**config.mk**
```make
export PLATFORM = ihp-sg13g2
export DESIGN_NAME = collision_scan_controller
export DESIGN_NICKNAME = d
export VERILOG_FILES = /design/src/rtl/collision_scan_controller.sv
export SDC_FILE = /design/constraint.sdc
export NUM_CORES = 1
export LEC_CHECK = 0
export ABC_AREA = 1
export BUFFER_PORTS_ARGS = -buffer_cell sg13g2_buf_2
export CORE_MARGIN = 35
export CORE_UTILIZATION = 45
export CTS_BUF_LIST = sg13g2_buf_8
export CTS_CLUSTER_SIZE = 8
export DETAILED_ROUTE_END_ITERATION = 7
export MAX_ROUTING_LAYER = Metal4
export PLACE_DENSITY = 0.8
export SYNTH_ARGS = -nofsm -noshare
export SYNTH_HDL_FRONTEND = slang
export SYNTH_SLANG_ARGS = --single-unit
```
**constraint.sdc**
```tcl
create_clock -name clk -period 2.8 [get_ports clk]
set_input_delay 0.14 -clock clk [delete_from_list [all_inputs] [get_ports clk]]
set_output_delay 0.14 -clock clk [all_outputs]
set_load 0.03 [all_outputs]
```
**src/rtl/collision_scan_controller.sv**
```systemverilog
// Per-frame collision sequencer: snapshots positions, scans ship/bullet vs alien
// pairs through one shared box comparator, and owns lives, score and win/lose state.
module collision_scan_controller #(
  parameter int unsigned N_BULLETS   = 10,
  parameter int unsigned N_ALIENS    = 10,
  parameter int unsigned COORD_W     = 10,
  parameter int unsigned HIT_R       = 4,
  parameter int unsigned SCORE_HIT   = 50,
  parameter int unsigned WIN_SCORE   = 1000,
  parameter int unsigned START_LIVES = 3
) (
  input  logic                           clk,
  input  logic                           reset_n,
  input  logic                           start,
  input  logic                           frame_tick,
  input  logic [COORD_W-1:0]             ship_x,
  input  logic [COORD_W-1:0]             ship_y,
  input  logic [N_BULLETS*COORD_W-1:0]   bullet_x,
  input  logic [N_BULLETS*COORD_W-1:0]   bullet_y,
  input  logic [N_BULLETS-1:0]           bullet_active,
  input  logic [N_ALIENS*COORD_W-1:0]    alien_x,
  input  logic [N_ALIENS*COORD_W-1:0]    alien_y,
  input  logic [N_ALIENS-1:0]            alien_active,
  output logic [N_BULLETS-1:0]           bullet_kill,
  output logic [N_ALIENS-1:0]            alien_kill,
  output logic                           ship_hit,
  output logic                           frame_done,
  output logic                           frame_overrun,
  output logic                           scan_busy,
  output logic [2:0]                     lives,
  output logic [9:0]                     score,
  output logic                           game_over,
  output logic                           you_won
);

  localparam int unsigned AW      = (N_ALIENS  > 1) ? $clog2(N_ALIENS)  : 1;
  localparam int unsigned BW      = (N_BULLETS > 1) ? $clog2(N_BULLETS) : 1;
  localparam int unsigned SCORE_W = 10;
  localparam int unsigned LIVES_W = 3;

  typedef enum logic [2:0] {
    S_IDLE, S_PLAY, S_SNAP, S_SHIP, S_BULLET, S_RESOLVE, S_OVER
  } state_t;

  state_t               state_q, state_d;
  logic [AW-1:0]        a_q, a_d;
  logic [BW-1:0]        b_q, b_d;
  logic [COORD_W-1:0]   sx_q, sx_d, sy_q, sy_d;
  logic [COORD_W-1:0]   bx_q [N_BULLETS];
  logic [COORD_W-1:0]   bx_d [N_BULLETS];
  logic [COORD_W-1:0]   by_q [N_BULLETS];
  logic [COORD_W-1:0]   by_d [N_BULLETS];
  logic [COORD_W-1:0]   ax_q [N_ALIENS];
  logic [COORD_W-1:0]   ax_d [N_ALIENS];
  logic [COORD_W-1:0]   ay_q [N_ALIENS];
  logic [COORD_W-1:0]   ay_d [N_ALIENS];
  logic [N_BULLETS-1:0] bact_q, bact_d, bk_q, bk_d;
  logic [N_ALIENS-1:0]  aact_q, aact_d, ak_q, ak_d;
  logic                 ship_flag_q, ship_flag_d;
  logic [LIVES_W-1:0]   lives_q, lives_d;
  logic [SCORE_W-1:0]   score_q, score_d;
  logic                 won_q, won_d;
  logic [N_BULLETS-1:0] bullet_kill_q, bullet_kill_d;
  logic [N_ALIENS-1:0]  alien_kill_q, alien_kill_d;
  logic                 ship_hit_q, ship_hit_d;
  logic                 frame_done_q, frame_done_d;
  logic                 frame_overrun_q, frame_overrun_d;
  logic                 scan_busy_q, scan_busy_d;
  logic                 game_over_q, game_over_d;

  logic [COORD_W-1:0]   cmp_x, cmp_y, tgt_x, tgt_y;
  logic                 hit_c;
  logic                 adv_b;
  logic [SCORE_W:0]     score_sum;

  // Distance is taken as larger minus smaller, one bit wider, so the playfield never wraps.
  function automatic logic [COORD_W:0] abs_diff(input logic [COORD_W-1:0] p,
                                                input logic [COORD_W-1:0] q);
    if (p >= q) abs_diff = {1'b0, p} - {1'b0, q};
    else        abs_diff = {1'b0, q} - {1'b0, p};
  endfunction

  // Shared box comparator: ship in SHIP, current bullet otherwise, against alien a.
  always_comb begin
    tgt_x = ax_q[a_q];
    tgt_y = ay_q[a_q];
    cmp_x = (state_q == S_SHIP) ? sx_q : bx_q[b_q];
    cmp_y = (state_q == S_SHIP) ? sy_q : by_q[b_q];
    hit_c = (abs_diff(cmp_x, tgt_x) <= (COORD_W+1)'(HIT_R)) &&
            (abs_diff(cmp_y, tgt_y) <= (COORD_W+1)'(HIT_R));
  end

  assign score_sum = {1'b0, score_q} + (SCORE_W+1)'(SCORE_HIT);

  always_comb begin
    state_d         = state_q;
    a_d             = a_q;
    b_d             = b_q;
    sx_d            = sx_q;
    sy_d            = sy_q;
    bx_d            = bx_q;
    by_d            = by_q;
    ax_d            = ax_q;
    ay_d            = ay_q;
    bact_d          = bact_q;
    aact_d          = aact_q;
    bk_d            = bk_q;
    ak_d            = ak_q;
    ship_flag_d     = ship_flag_q;
    lives_d         = lives_q;
    score_d         = score_q;
    won_d           = won_q;
    bullet_kill_d   = '0;
    alien_kill_d    = '0;
    ship_hit_d      = 1'b0;
    frame_done_d    = 1'b0;
    frame_overrun_d = 1'b0;
    adv_b           = 1'b0;

    case (state_q)
      S_IDLE: begin
        if (start) state_d = S_PLAY;
      end
      S_PLAY: begin
        if (frame_tick) state_d = S_SNAP;
      end
      S_SNAP: begin
        sx_d   = ship_x;
        sy_d   = ship_y;
        bact_d = bullet_active;
        aact_d = alien_active;
        for (int i = 0; i < N_BULLETS; i++) begin
          bx_d[i] = bullet_x[i*COORD_W +: COORD_W];
          by_d[i] = bullet_y[i*COORD_W +: COORD_W];
        end
        for (int i = 0; i < N_ALIENS; i++) begin
          ax_d[i] = alien_x[i*COORD_W +: COORD_W];
          ay_d[i] = alien_y[i*COORD_W +: COORD_W];
        end
        bk_d        = '0;
        ak_d        = '0;
        ship_flag_d = 1'b0;
        a_d         = '0;
        b_d         = '0;
        state_d     = S_SHIP;
      end
      S_SHIP: begin
        // The first ship hit ends the ship scan, so at most one life goes per frame.
        if (aact_q[a_q] && hit_c) begin
          ak_d[a_q]   = 1'b1;
          ship_flag_d = 1'b1;
          a_d         = '0;
          state_d     = S_BULLET;
        end else if (a_q == AW'(N_ALIENS-1)) begin
          a_d     = '0;
          state_d = S_BULLET;
        end else begin
          a_d = a_q + AW'(1);
        end
      end
      S_BULLET: begin
        if (!bact_q[b_q]) begin
          adv_b = 1'b1;
        end else if (aact_q[a_q] && !ak_q[a_q] && hit_c) begin
          bk_d[b_q] = 1'b1;
          ak_d[a_q] = 1'b1;
          score_d   = score_sum[SCORE_W] ? '1 : score_sum[SCORE_W-1:0];
          adv_b     = 1'b1;
        end else if (a_q == AW'(N_ALIENS-1)) begin
          adv_b = 1'b1;
        end else begin
          a_d = a_q + AW'(1);
        end
        if (adv_b) begin
          a_d = '0;
          if (b_q == BW'(N_BULLETS-1)) state_d = S_RESOLVE;
          else                         b_d     = b_q + BW'(1);
        end
      end
      S_RESOLVE: begin
        if (ship_flag_q && (lives_q != '0)) lives_d = lives_q - LIVES_W'(1);
        // Losing the last life outranks reaching the win score in the same frame.
        if (lives_d == '0) begin
          state_d = S_OVER;
          won_d   = 1'b0;
        end else if (score_q >= SCORE_W'(WIN_SCORE)) begin
          state_d = S_OVER;
          won_d   = 1'b1;
        end else begin
          state_d = S_PLAY;
        end
      end
      S_OVER: begin
        if (start) begin
          lives_d = LIVES_W'(START_LIVES);
          score_d = '0;
          won_d   = 1'b0;
          state_d = S_PLAY;
        end
      end
      default: state_d = S_IDLE;
    endcase

    if (frame_tick && (state_q == S_SNAP || state_q == S_SHIP ||
                       state_q == S_BULLET || state_q == S_RESOLVE)) begin
      frame_overrun_d = 1'b1;
    end

    // Result pulses are loaded on entry so they are visible during the RESOLVE cycle.
    if (state_d == S_RESOLVE) begin
      bullet_kill_d = bk_d;
      alien_kill_d  = ak_d;
      ship_hit_d    = ship_flag_d;
      frame_done_d  = 1'b1;
    end

    scan_busy_d = (state_d == S_SNAP) || (state_d == S_SHIP) ||
                  (state_d == S_BULLET) || (state_d == S_RESOLVE);
    game_over_d = (state_d == S_OVER);
  end

  always_ff @(posedge clk or negedge reset_n) begin
    if (!reset_n) begin
      state_q         <= S_IDLE;
      a_q             <= '0;
      b_q             <= '0;
      sx_q            <= '0;
      sy_q            <= '0;
      for (int i = 0; i < N_BULLETS; i++) begin
        bx_q[i] <= '0;
        by_q[i] <= '0;
      end
      for (int i = 0; i < N_ALIENS; i++) begin
        ax_q[i] <= '0;
        ay_q[i] <= '0;
      end
      bact_q          <= '0;
      aact_q          <= '0;
      bk_q            <= '0;
      ak_q            <= '0;
      ship_flag_q     <= 1'b0;
      lives_q         <= LIVES_W'(START_LIVES);
      score_q         <= '0;
      won_q           <= 1'b0;
      bullet_kill_q   <= '0;
      alien_kill_q    <= '0;
      ship_hit_q      <= 1'b0;
      frame_done_q    <= 1'b0;
      frame_overrun_q <= 1'b0;
      scan_busy_q     <= 1'b0;
      game_over_q     <= 1'b0;
    end else begin
      state_q         <= state_d;
      a_q             <= a_d;
      b_q             <= b_d;
      sx_q            <= sx_d;
      sy_q            <= sy_d;
      bx_q            <= bx_d;
      by_q            <= by_d;
      ax_q            <= ax_d;
      ay_q            <= ay_d;
      bact_q          <= bact_d;
      aact_q          <= aact_d;
      bk_q            <= bk_d;
      ak_q            <= ak_d;
      ship_flag_q     <= ship_flag_d;
      lives_q         <= lives_d;
      score_q         <= score_d;
      won_q           <= won_d;
      bullet_kill_q   <= bullet_kill_d;
      alien_kill_q    <= alien_kill_d;
      ship_hit_q      <= ship_hit_d;
      frame_done_q    <= frame_done_d;
      frame_overrun_q <= frame_overrun_d;
      scan_busy_q     <= scan_busy_d;
      game_over_q     <= game_over_d;
    end
  end

  assign bullet_kill   = bullet_kill_q;
  assign alien_kill    = alien_kill_q;
  assign ship_hit      = ship_hit_q;
  assign frame_done    = frame_done_q;
  assign frame_overrun = frame_overrun_q;
  assign scan_busy     = scan_busy_q;
  assign lives         = lives_q;
  assign score         = score_q;
  assign game_over     = game_over_q;
  assign you_won       = won_q;

endmodule
```
==> impl_metrics.env, run 1 <==
export IMPL_die_w_um=390.3
export IMPL_overflow=0
export IMPL_clock_sinks=511
export IMPL_r2r_worst_path_cells=31
export IMPL_wl_per_cell_um=39.30
export IMPL_grt_usage_pct=17.24
export IMPL_p_per_area_nw_per_um2=544.3
export IMPL_fillers=4619
export IMPL_r2r_start="b_q[1]"
export IMPL_drv_fanout=1
export IMPL_slowest_stage="dfrbpq_2"
export IMPL_syn_to_final_growth_pct=38.12
export IMPL_total_leakage_power_nw=2988
export IMPL_synthMuxAreaShare_pct=16.66
export IMPL_dr_first_iter_drc_count=2048
export IMPL_period_minus_slack_ns=3.176
export IMPL_criticalPathCategory="reg2reg"
export IMPL_ios=483
export IMPL_synthTopCellsByCount="511 x dfrbpq_1, 424 x mux2_1, 389 x nand2_1, 147 x nand3_1, 105 x nor2_1"
export IMPL_grt_setup_unrepaired="true"
export IMPL_final_design_area_no_fill_um2=63780
export IMPL_maxCapViolCount=0
export IMPL_drive_gt1_share_pct=24.13
export IMPL_initial_utilization_pct=45.42
export IMPL_yosysMostFrequentCell="dfrbpq_1"
export IMPL_viasPerCell=6.452
export IMPL_fin_skew_ns=0.03000
export IMPL_critical_path_required_ns=3.06
export IMPL_grt_pass1_wl_um=212800
export IMPL_cts_tree="built"
export IMPL_grt_max_degree=17
export IMPL_clkTransAtPathRegs_ns=0.04
export IMPL_tap_cells=0
export IMPL_cp_end_kind="flop"
export IMPL_via_count=24918
export IMPL_drc=0
export IMPL_finalMaxSlewViolations=0
export IMPL_num_rows=84
export IMPL_ant_nets=0
export IMPL_dieArea_um2=152400
export IMPL_status="complete, but fails checks"
export IMPL_cts_made_buffers=81
export IMPL_timing_hold_ws_ns=0.06789
export IMPL_synth_seq_cells=511
export IMPL_synth_distinct_cells=36
export IMPL_switching_share_pct=30.92
export IMPL_setup_viol_count_final=65
export IMPL_peakVddDrop_uv=47580
export IMPL_first_global_vias=24844
export IMPL_relSlewSlack_pct=76.66
export IMPL_place_ws_ns=-0.3286
export IMPL_place_congestion=0.7256
export IMPL_avgSynthCellArea_um2=19.34
export IMPL_worst_pin_slew_ns=0.5853
export IMPL_crit_path_start="b_q[1]"
export IMPL_worstPathMaxFanout=8
export IMPL_fin_util_pct=62.74
export IMPL_power_report_internal_total_mw=23.98
export IMPL_min_path_type="in2async"
export IMPL_cts_max_path_buffers=3
export IMPL_coreArea_um2=101700
export IMPL_arrival_ns=3.43
export IMPL_synth_top_area_share_pct=54.22
export IMPL_die_h_um=390.3
export IMPL_synth_compound_area_share_pct=6.605
export IMPL_synth_comb_area_leader="multiplexers"
export IMPL_antenna_found_initial=3
export IMPL_syn_inst=2388
export IMPL_post_route_period_util_pct=113.4
export IMPL_wirelength_um=151800
export IMPL_htreeDepth=4
export IMPL_fin_ws_ns=-0.3763
export IMPL_port_buffers=482
export IMPL_cp_endpoint="a_q[3]"
export IMPL_yosysTopAreaCell="dfrbpq_1"
export IMPL_yosysSeqAreaShare_pct=54.22
export IMPL_ys_warn_count=1
export IMPL_r2r_end="a_q[3]"
export IMPL_dr_pass1_iters=7
export IMPL_power_switching_mw=10.74
export IMPL_violations="fanout limit, setup timing"
export IMPL_final_nets=4304
export IMPL_crit_top_cell="nand2_2"
export IMPL_place_area_um2=53380
export IMPL_cts_root_buffer="buf_8"
export IMPL_synth_area_top_cells="dfrbpq_1 54%, mux2_1 17%, nand2_1 6.1%, nand3_1 2.9%, a22oi_1 2.4%"
export IMPL_seqPwrFrac_pct=45.6
export IMPL_p_comb_share_pct=42.5
export IMPL_synthXorXnorAreaFrac_pct=0.2201
export IMPL_max_stage_delay_ns=0.26
export IMPL_hpwl_um=106100
export IMPL_syn_nets=2832
export IMPL_hold_viol=0
export IMPL_synthFlopType="dfrbpq_1"
export IMPL_clock_power_share_pct=11.8
export IMPL_cp_start_kind="flop"
export IMPL_rrSetupSlack_ns=-0.38
export IMPL_synth_simple_area_share_pct=16.39
export IMPL_insertion_delay_ns=0.39
export IMPL_max_freq_mhz=314.8
export IMPL_synth_area_um2=46170
-- layout make-up --
| cell class | count | area, µm² | area share, % |
|---|---|---|---|
| antenna | 3 | 16.33 | 0.02560 |
| clock buffer | 81 | 1911 | 2.996 |
| clock inverter | 1 | 5.443 | 0.008535 |
| inverter | 101 | 658.6 | 1.033 |
| multi-input combinational | 1622 | 18710 | 29.33 |
| sequential | 511 | 25040 | 39.27 |
| timing repair buffer | 1543 | 17430 | 27.33 |
-- cell families after synthesis --
group                  Yosys count
XOR/XNOR                         7
AO/OA/AOI/OAI                  294
buffers and inverters          255
flip-flops                     511
AND/OR/NAND/NOR                897
multiplexers                   424
-- worst min-delay path by stage --
stage | startpoint | endpoint | cells past startpoint
after floorplan | frame_tick | frame_overrun | 1
after global placement | you_won | you_won | 2
after detailed placement | you_won | you_won | 2
after CTS | reset_n | by_q[35] | 1
after global routing | reset_n | by_q[35] | 1
final | reset_n | by_q[35] | 1
-- worst max-delay path: cells and delay by family (launching register included) --
family,cells,cell delay (ns)
compound gates,4,0.49
buf+inv,9,0.90
simple gates,18,1.43
flops,1,0.26
-- sequential cells by signal (all words and copies together) (netlist names), 100 cells and up --
name and cells:
ay_q 100, bx_q 100, by_q 100, ax_q 100
-- metal layers --
metal   vias up  wire length [µm]  GRT usage (%)
Metal1    11523                 -              -
Metal2    11721             76260          31.61
Metal3     1674             58570          17.31
Metal4        0             16930          2.790
Metal5        -                 0              -
-- stage by stage --
stage	std cells	TNS [ns]	power (mW)
floorplan	2388	0	24.46
global placement	3260	-13.88	28.20
detailed placement	3260	-17.67	28.51
CTS	3834	-11.45	33.38
global route	3862	-33.01	36.31
finish	3862	-19.99	34.72
-- placed cells by master, fill, tap and decap left out, types with 73 or more instances in the layout --
cell type and instances:
nand3_1 147, buf_1 473, nand2_1 353, buf_2 542, a22oi_1 103, dfrbpq_1 505, o21ai_1 73, nor2_1 85
dlygate4sd3_1 441, mux2_1 424, buf_8 139, inv_1 78, nand2_2 98
-- power by group through the flow --
| stage | sequential, mW | clock, mW | combinational (mW) |
|---|---|---|---|
| after floorplan | 15.2 | 0 | 9.30 |
| after global placement | 15.7 | 0 | 12.5 |
| after detailed placement | 15.7 | 0 | 12.8 |
| after CTS | 15.7 | 3.93 | 13.8 |
| after global routing | 16.0 | 4.34 | 15.9 |
| final | 15.8 | 4.11 | 14.8 |
-- timing repair --
action,4_1_cts,5_1_grt
endpoints found under the hold margin,442,0
pin swaps,36,37
hold buffers,441,0
setup buffers,51,29
setup endpoints to repair,65,65
gates resized for setup,84,45
(Power assumes the default switching activity.)
==> run 2, diff against run 1 <==
--- a/config.mk
+++ b/config.mk
@@ -7,13 +7,15 @@
 export LEC_CHECK = 0
 export ABC_AREA = 1
 export BUFFER_PORTS_ARGS = -buffer_cell sg13g2_buf_2
+export CELL_PAD_IN_SITES_DETAIL_PLACEMENT = 0
+export CELL_PAD_IN_SITES_GLOBAL_PLACEMENT = 2
 export CORE_MARGIN = 35
-export CORE_UTILIZATION = 45
+export CORE_UTILIZATION = 40
 export CTS_BUF_LIST = sg13g2_buf_8
 export CTS_CLUSTER_SIZE = 8
 export DETAILED_ROUTE_END_ITERATION = 7
 export MAX_ROUTING_LAYER = Metal4
-export PLACE_DENSITY = 0.8
+export PLACE_DENSITY = 0.95
 export SYNTH_ARGS = -nofsm -noshare
 export SYNTH_HDL_FRONTEND = slang
 export SYNTH_SLANG_ARGS = --single-unit
==> impl_metrics.env, run 2 (same netlist as run 1, synthesis figures left out) <==
export IMPL_total_leakage_power_nw=3703
export IMPL_cts_made_buffers=82
export IMPL_switching_share_pct=30.25
export IMPL_slowest_stage="dfrbpq_2"
export IMPL_rrSetupSlack_ns=-0.40
export IMPL_hold_viol=0
export IMPL_place_congestion=0.7108
export IMPL_drv_fanout=1
export IMPL_worst_pin_slew_ns=0.5286
export IMPL_r2r_start="a_q[1]"
export IMPL_final_nets=4316
export IMPL_dr_first_iter_drc_count=1923
export IMPL_tap_cells=0
export IMPL_initial_utilization_pct=40.44
export IMPL_antenna_found_initial=3
export IMPL_cts_max_path_buffers=3
export IMPL_fin_cells=3892
export IMPL_crit_top_cell="nand2_2"
export IMPL_cp_start_kind="flop"
export IMPL_post_route_period_util_pct=114.4
export IMPL_ios=483
export IMPL_max_stage_delay_ns=0.22
export IMPL_wl_per_cell_um=38.32
export IMPL_r2r_worst_path_cells=33
export IMPL_period_minus_slack_ns=3.204
export IMPL_p_per_area_nw_per_um2=543.4
export IMPL_final_common_cell="buf_2"
export IMPL_critical_path_required_ns=3.04
export IMPL_port_buffers=482
export IMPL_drc=0
export IMPL_p_comb_share_pct=42.0
export IMPL_clock_sinks=511
export IMPL_clock_power_share_pct=13.0
export IMPL_arrival_ns=3.45
export IMPL_finalMaxSlewViolations=0
export IMPL_cp_end_kind="flop"
export IMPL_grt_setup_unrepaired="true"
export IMPL_min_path_type="in2reg"
export IMPL_hpwl_um=114000
export IMPL_power_switching_mw=10.61
export IMPL_num_rows=89
export IMPL_drive_gt1_share_pct=25.17
export IMPL_ant_nets=0
export IMPL_worstPathMaxFanout=7
export IMPL_cts_tree="built"
export IMPL_coreArea_um2=114200
export IMPL_hp_start="start"
export IMPL_r2r_end="bullet_kill[7]"
export IMPL_seqPwrFrac_pct=45.0
export IMPL_power_report_internal_total_mw=24.45
export IMPL_peakVddDrop_uv=57180
export IMPL_power_mw=35.06
export IMPL_dp_cells=3264
export IMPL_final_design_area_no_fill_um2=64520
export IMPL_layout_common_cells="551 x buf_2, 505 x dfrbpq_1, 470 x buf_1, 441 x dlygate4sd3_1, 424 x mux2_1"
export IMPL_timing_hold_ws_ns=0.08949
export IMPL_insertion_delay_ns=0.40
export IMPL_status="complete, but fails checks"
export IMPL_setup_viol_count_final=65
export IMPL_hold_depth=4
export IMPL_criticalPathCategory="reg2reg"
export IMPL_min_to="score[3]"
export IMPL_die_h_um=409.8
export IMPL_fin_skew_ns=0.03238
export IMPL_htreeDepth=4
export IMPL_relSlewSlack_pct=78.92
export IMPL_dieArea_um2=167900
export IMPL_cts_root_buffer="buf_8"
export IMPL_violations="fanout limit, setup timing"
export IMPL_die_w_um=409.8
export IMPL_viasPerCell=6.237
export IMPL_clkTransAtPathRegs_ns=0.04
export IMPL_first_global_vias=24905
export IMPL_grt_pass1_wl_um=208500
export IMPL_via_count=24275
export IMPL_place_area_um2=53480
export IMPL_syn_to_final_growth_pct=39.73
export IMPL_fin_ws_ns=-0.4043
export IMPL_dr_pass1_iters=5
export IMPL_grt_max_degree=17
export IMPL_wirelength_um=149200
export IMPL_grt_usage_pct=15.34
export IMPL_overflow=0
export IMPL_max_freq_mhz=312.1
export IMPL_maxCapViolCount=0
==> run 2: repair_timing <==
| item | in CTS | in global routing |
|---|---|---|
| pin swaps | 57 | 48 |
| endpoints found under the hold margin | 442 | 0 |
| setup buffers | 69 | 31 |
| hold buffers | 441 | 0 |
| setup endpoints to repair | 65 | 65 |
| resized for setup | 91 | 65 |
==> run 2: layout make-up <==
class | instances | area [µm²]
flip-flops and latches | 511 | 25040
clock buffers | 97 | 2288
repair buffers | 1554 | 17710
multi-input cells | 1622 | 18760
diodes | 2 | 10.89
clock inverters | 5 | 34.47
fillers | 5718 | 49650
inverters | 101 | 665.9
==> run 2: power by group through the flow <==
| stage | combinational, mW | sequential, mW | clock (mW) |
|---|---|---|---|
| 6_report | 14.7 | 15.8 | 4.55 |
| 3_3_place_gp | 12.7 | 15.7 | 0 |
| 3_5_place_dp | 13.0 | 15.8 | 0 |
| 4_1_cts | 14.1 | 15.7 | 4.49 |
| 5_1_grt | 16.1 | 16.0 | 4.80 |
| 2_1_floorplan | 9.30 | 15.2 | 0 |
==> run 2: per-layer routing <==
metal	part of all wire (%)	routed length, µm	vias to the layer above	track usage [%]
Metal3	41	60530	1090	16.37
Metal4	7.3	10890	0	1.456
Metal5	0	0	-	-
Metal1	-	-	11573	-
Metal2	52	77730	11612	27.96
==> run 2: per-stage QoR <==
| step | setup TNS, ns | worst slack, ns | util [%] |
|---|---|---|---|
| final | -21.38 | -0.4043 | 56.51 |
| after global routing | -41.39 | -0.7357 | 56.51 |
| after CTS | -16.66 | -0.3228 | 56.01 |
| after detailed placement | -26.68 | -0.5470 | 46.84 |
| after global placement | -24.33 | -0.5012 | 46.84 |
| after floorplan | 0 | 0.2089 | - |
==> run 2: how the worst max path moves through the flow <==
stage | start | to | slack, ns | depth (start not counted)
6_report | a_q[1] | bullet_kill[7] | -0.40 | 33
5_1_grt | a_q[1] | bullet_kill[0] | -0.74 | 34
4_1_cts | b_q[1] | bullet_kill[7] | -0.32 | 32
3_5_place_dp | b_q[0] | score[5] | -0.55 | 31
3_3_place_gp | b_q[0] | score[8] | -0.50 | 31
2_1_floorplan | b_q[1] | bullet_kill[0] | 0.21 | 32
==> run 2: critical path, delay by kind of cell, from the launching register on <==
family	cells	cell delay [ns]
and+or+nand+nor	21	1.62
DFF	1	0.22
buffers and inverters	9	0.81
xor gates and xnor gates	1	0.17
AOI/OAI and AO/OA	2	0.22
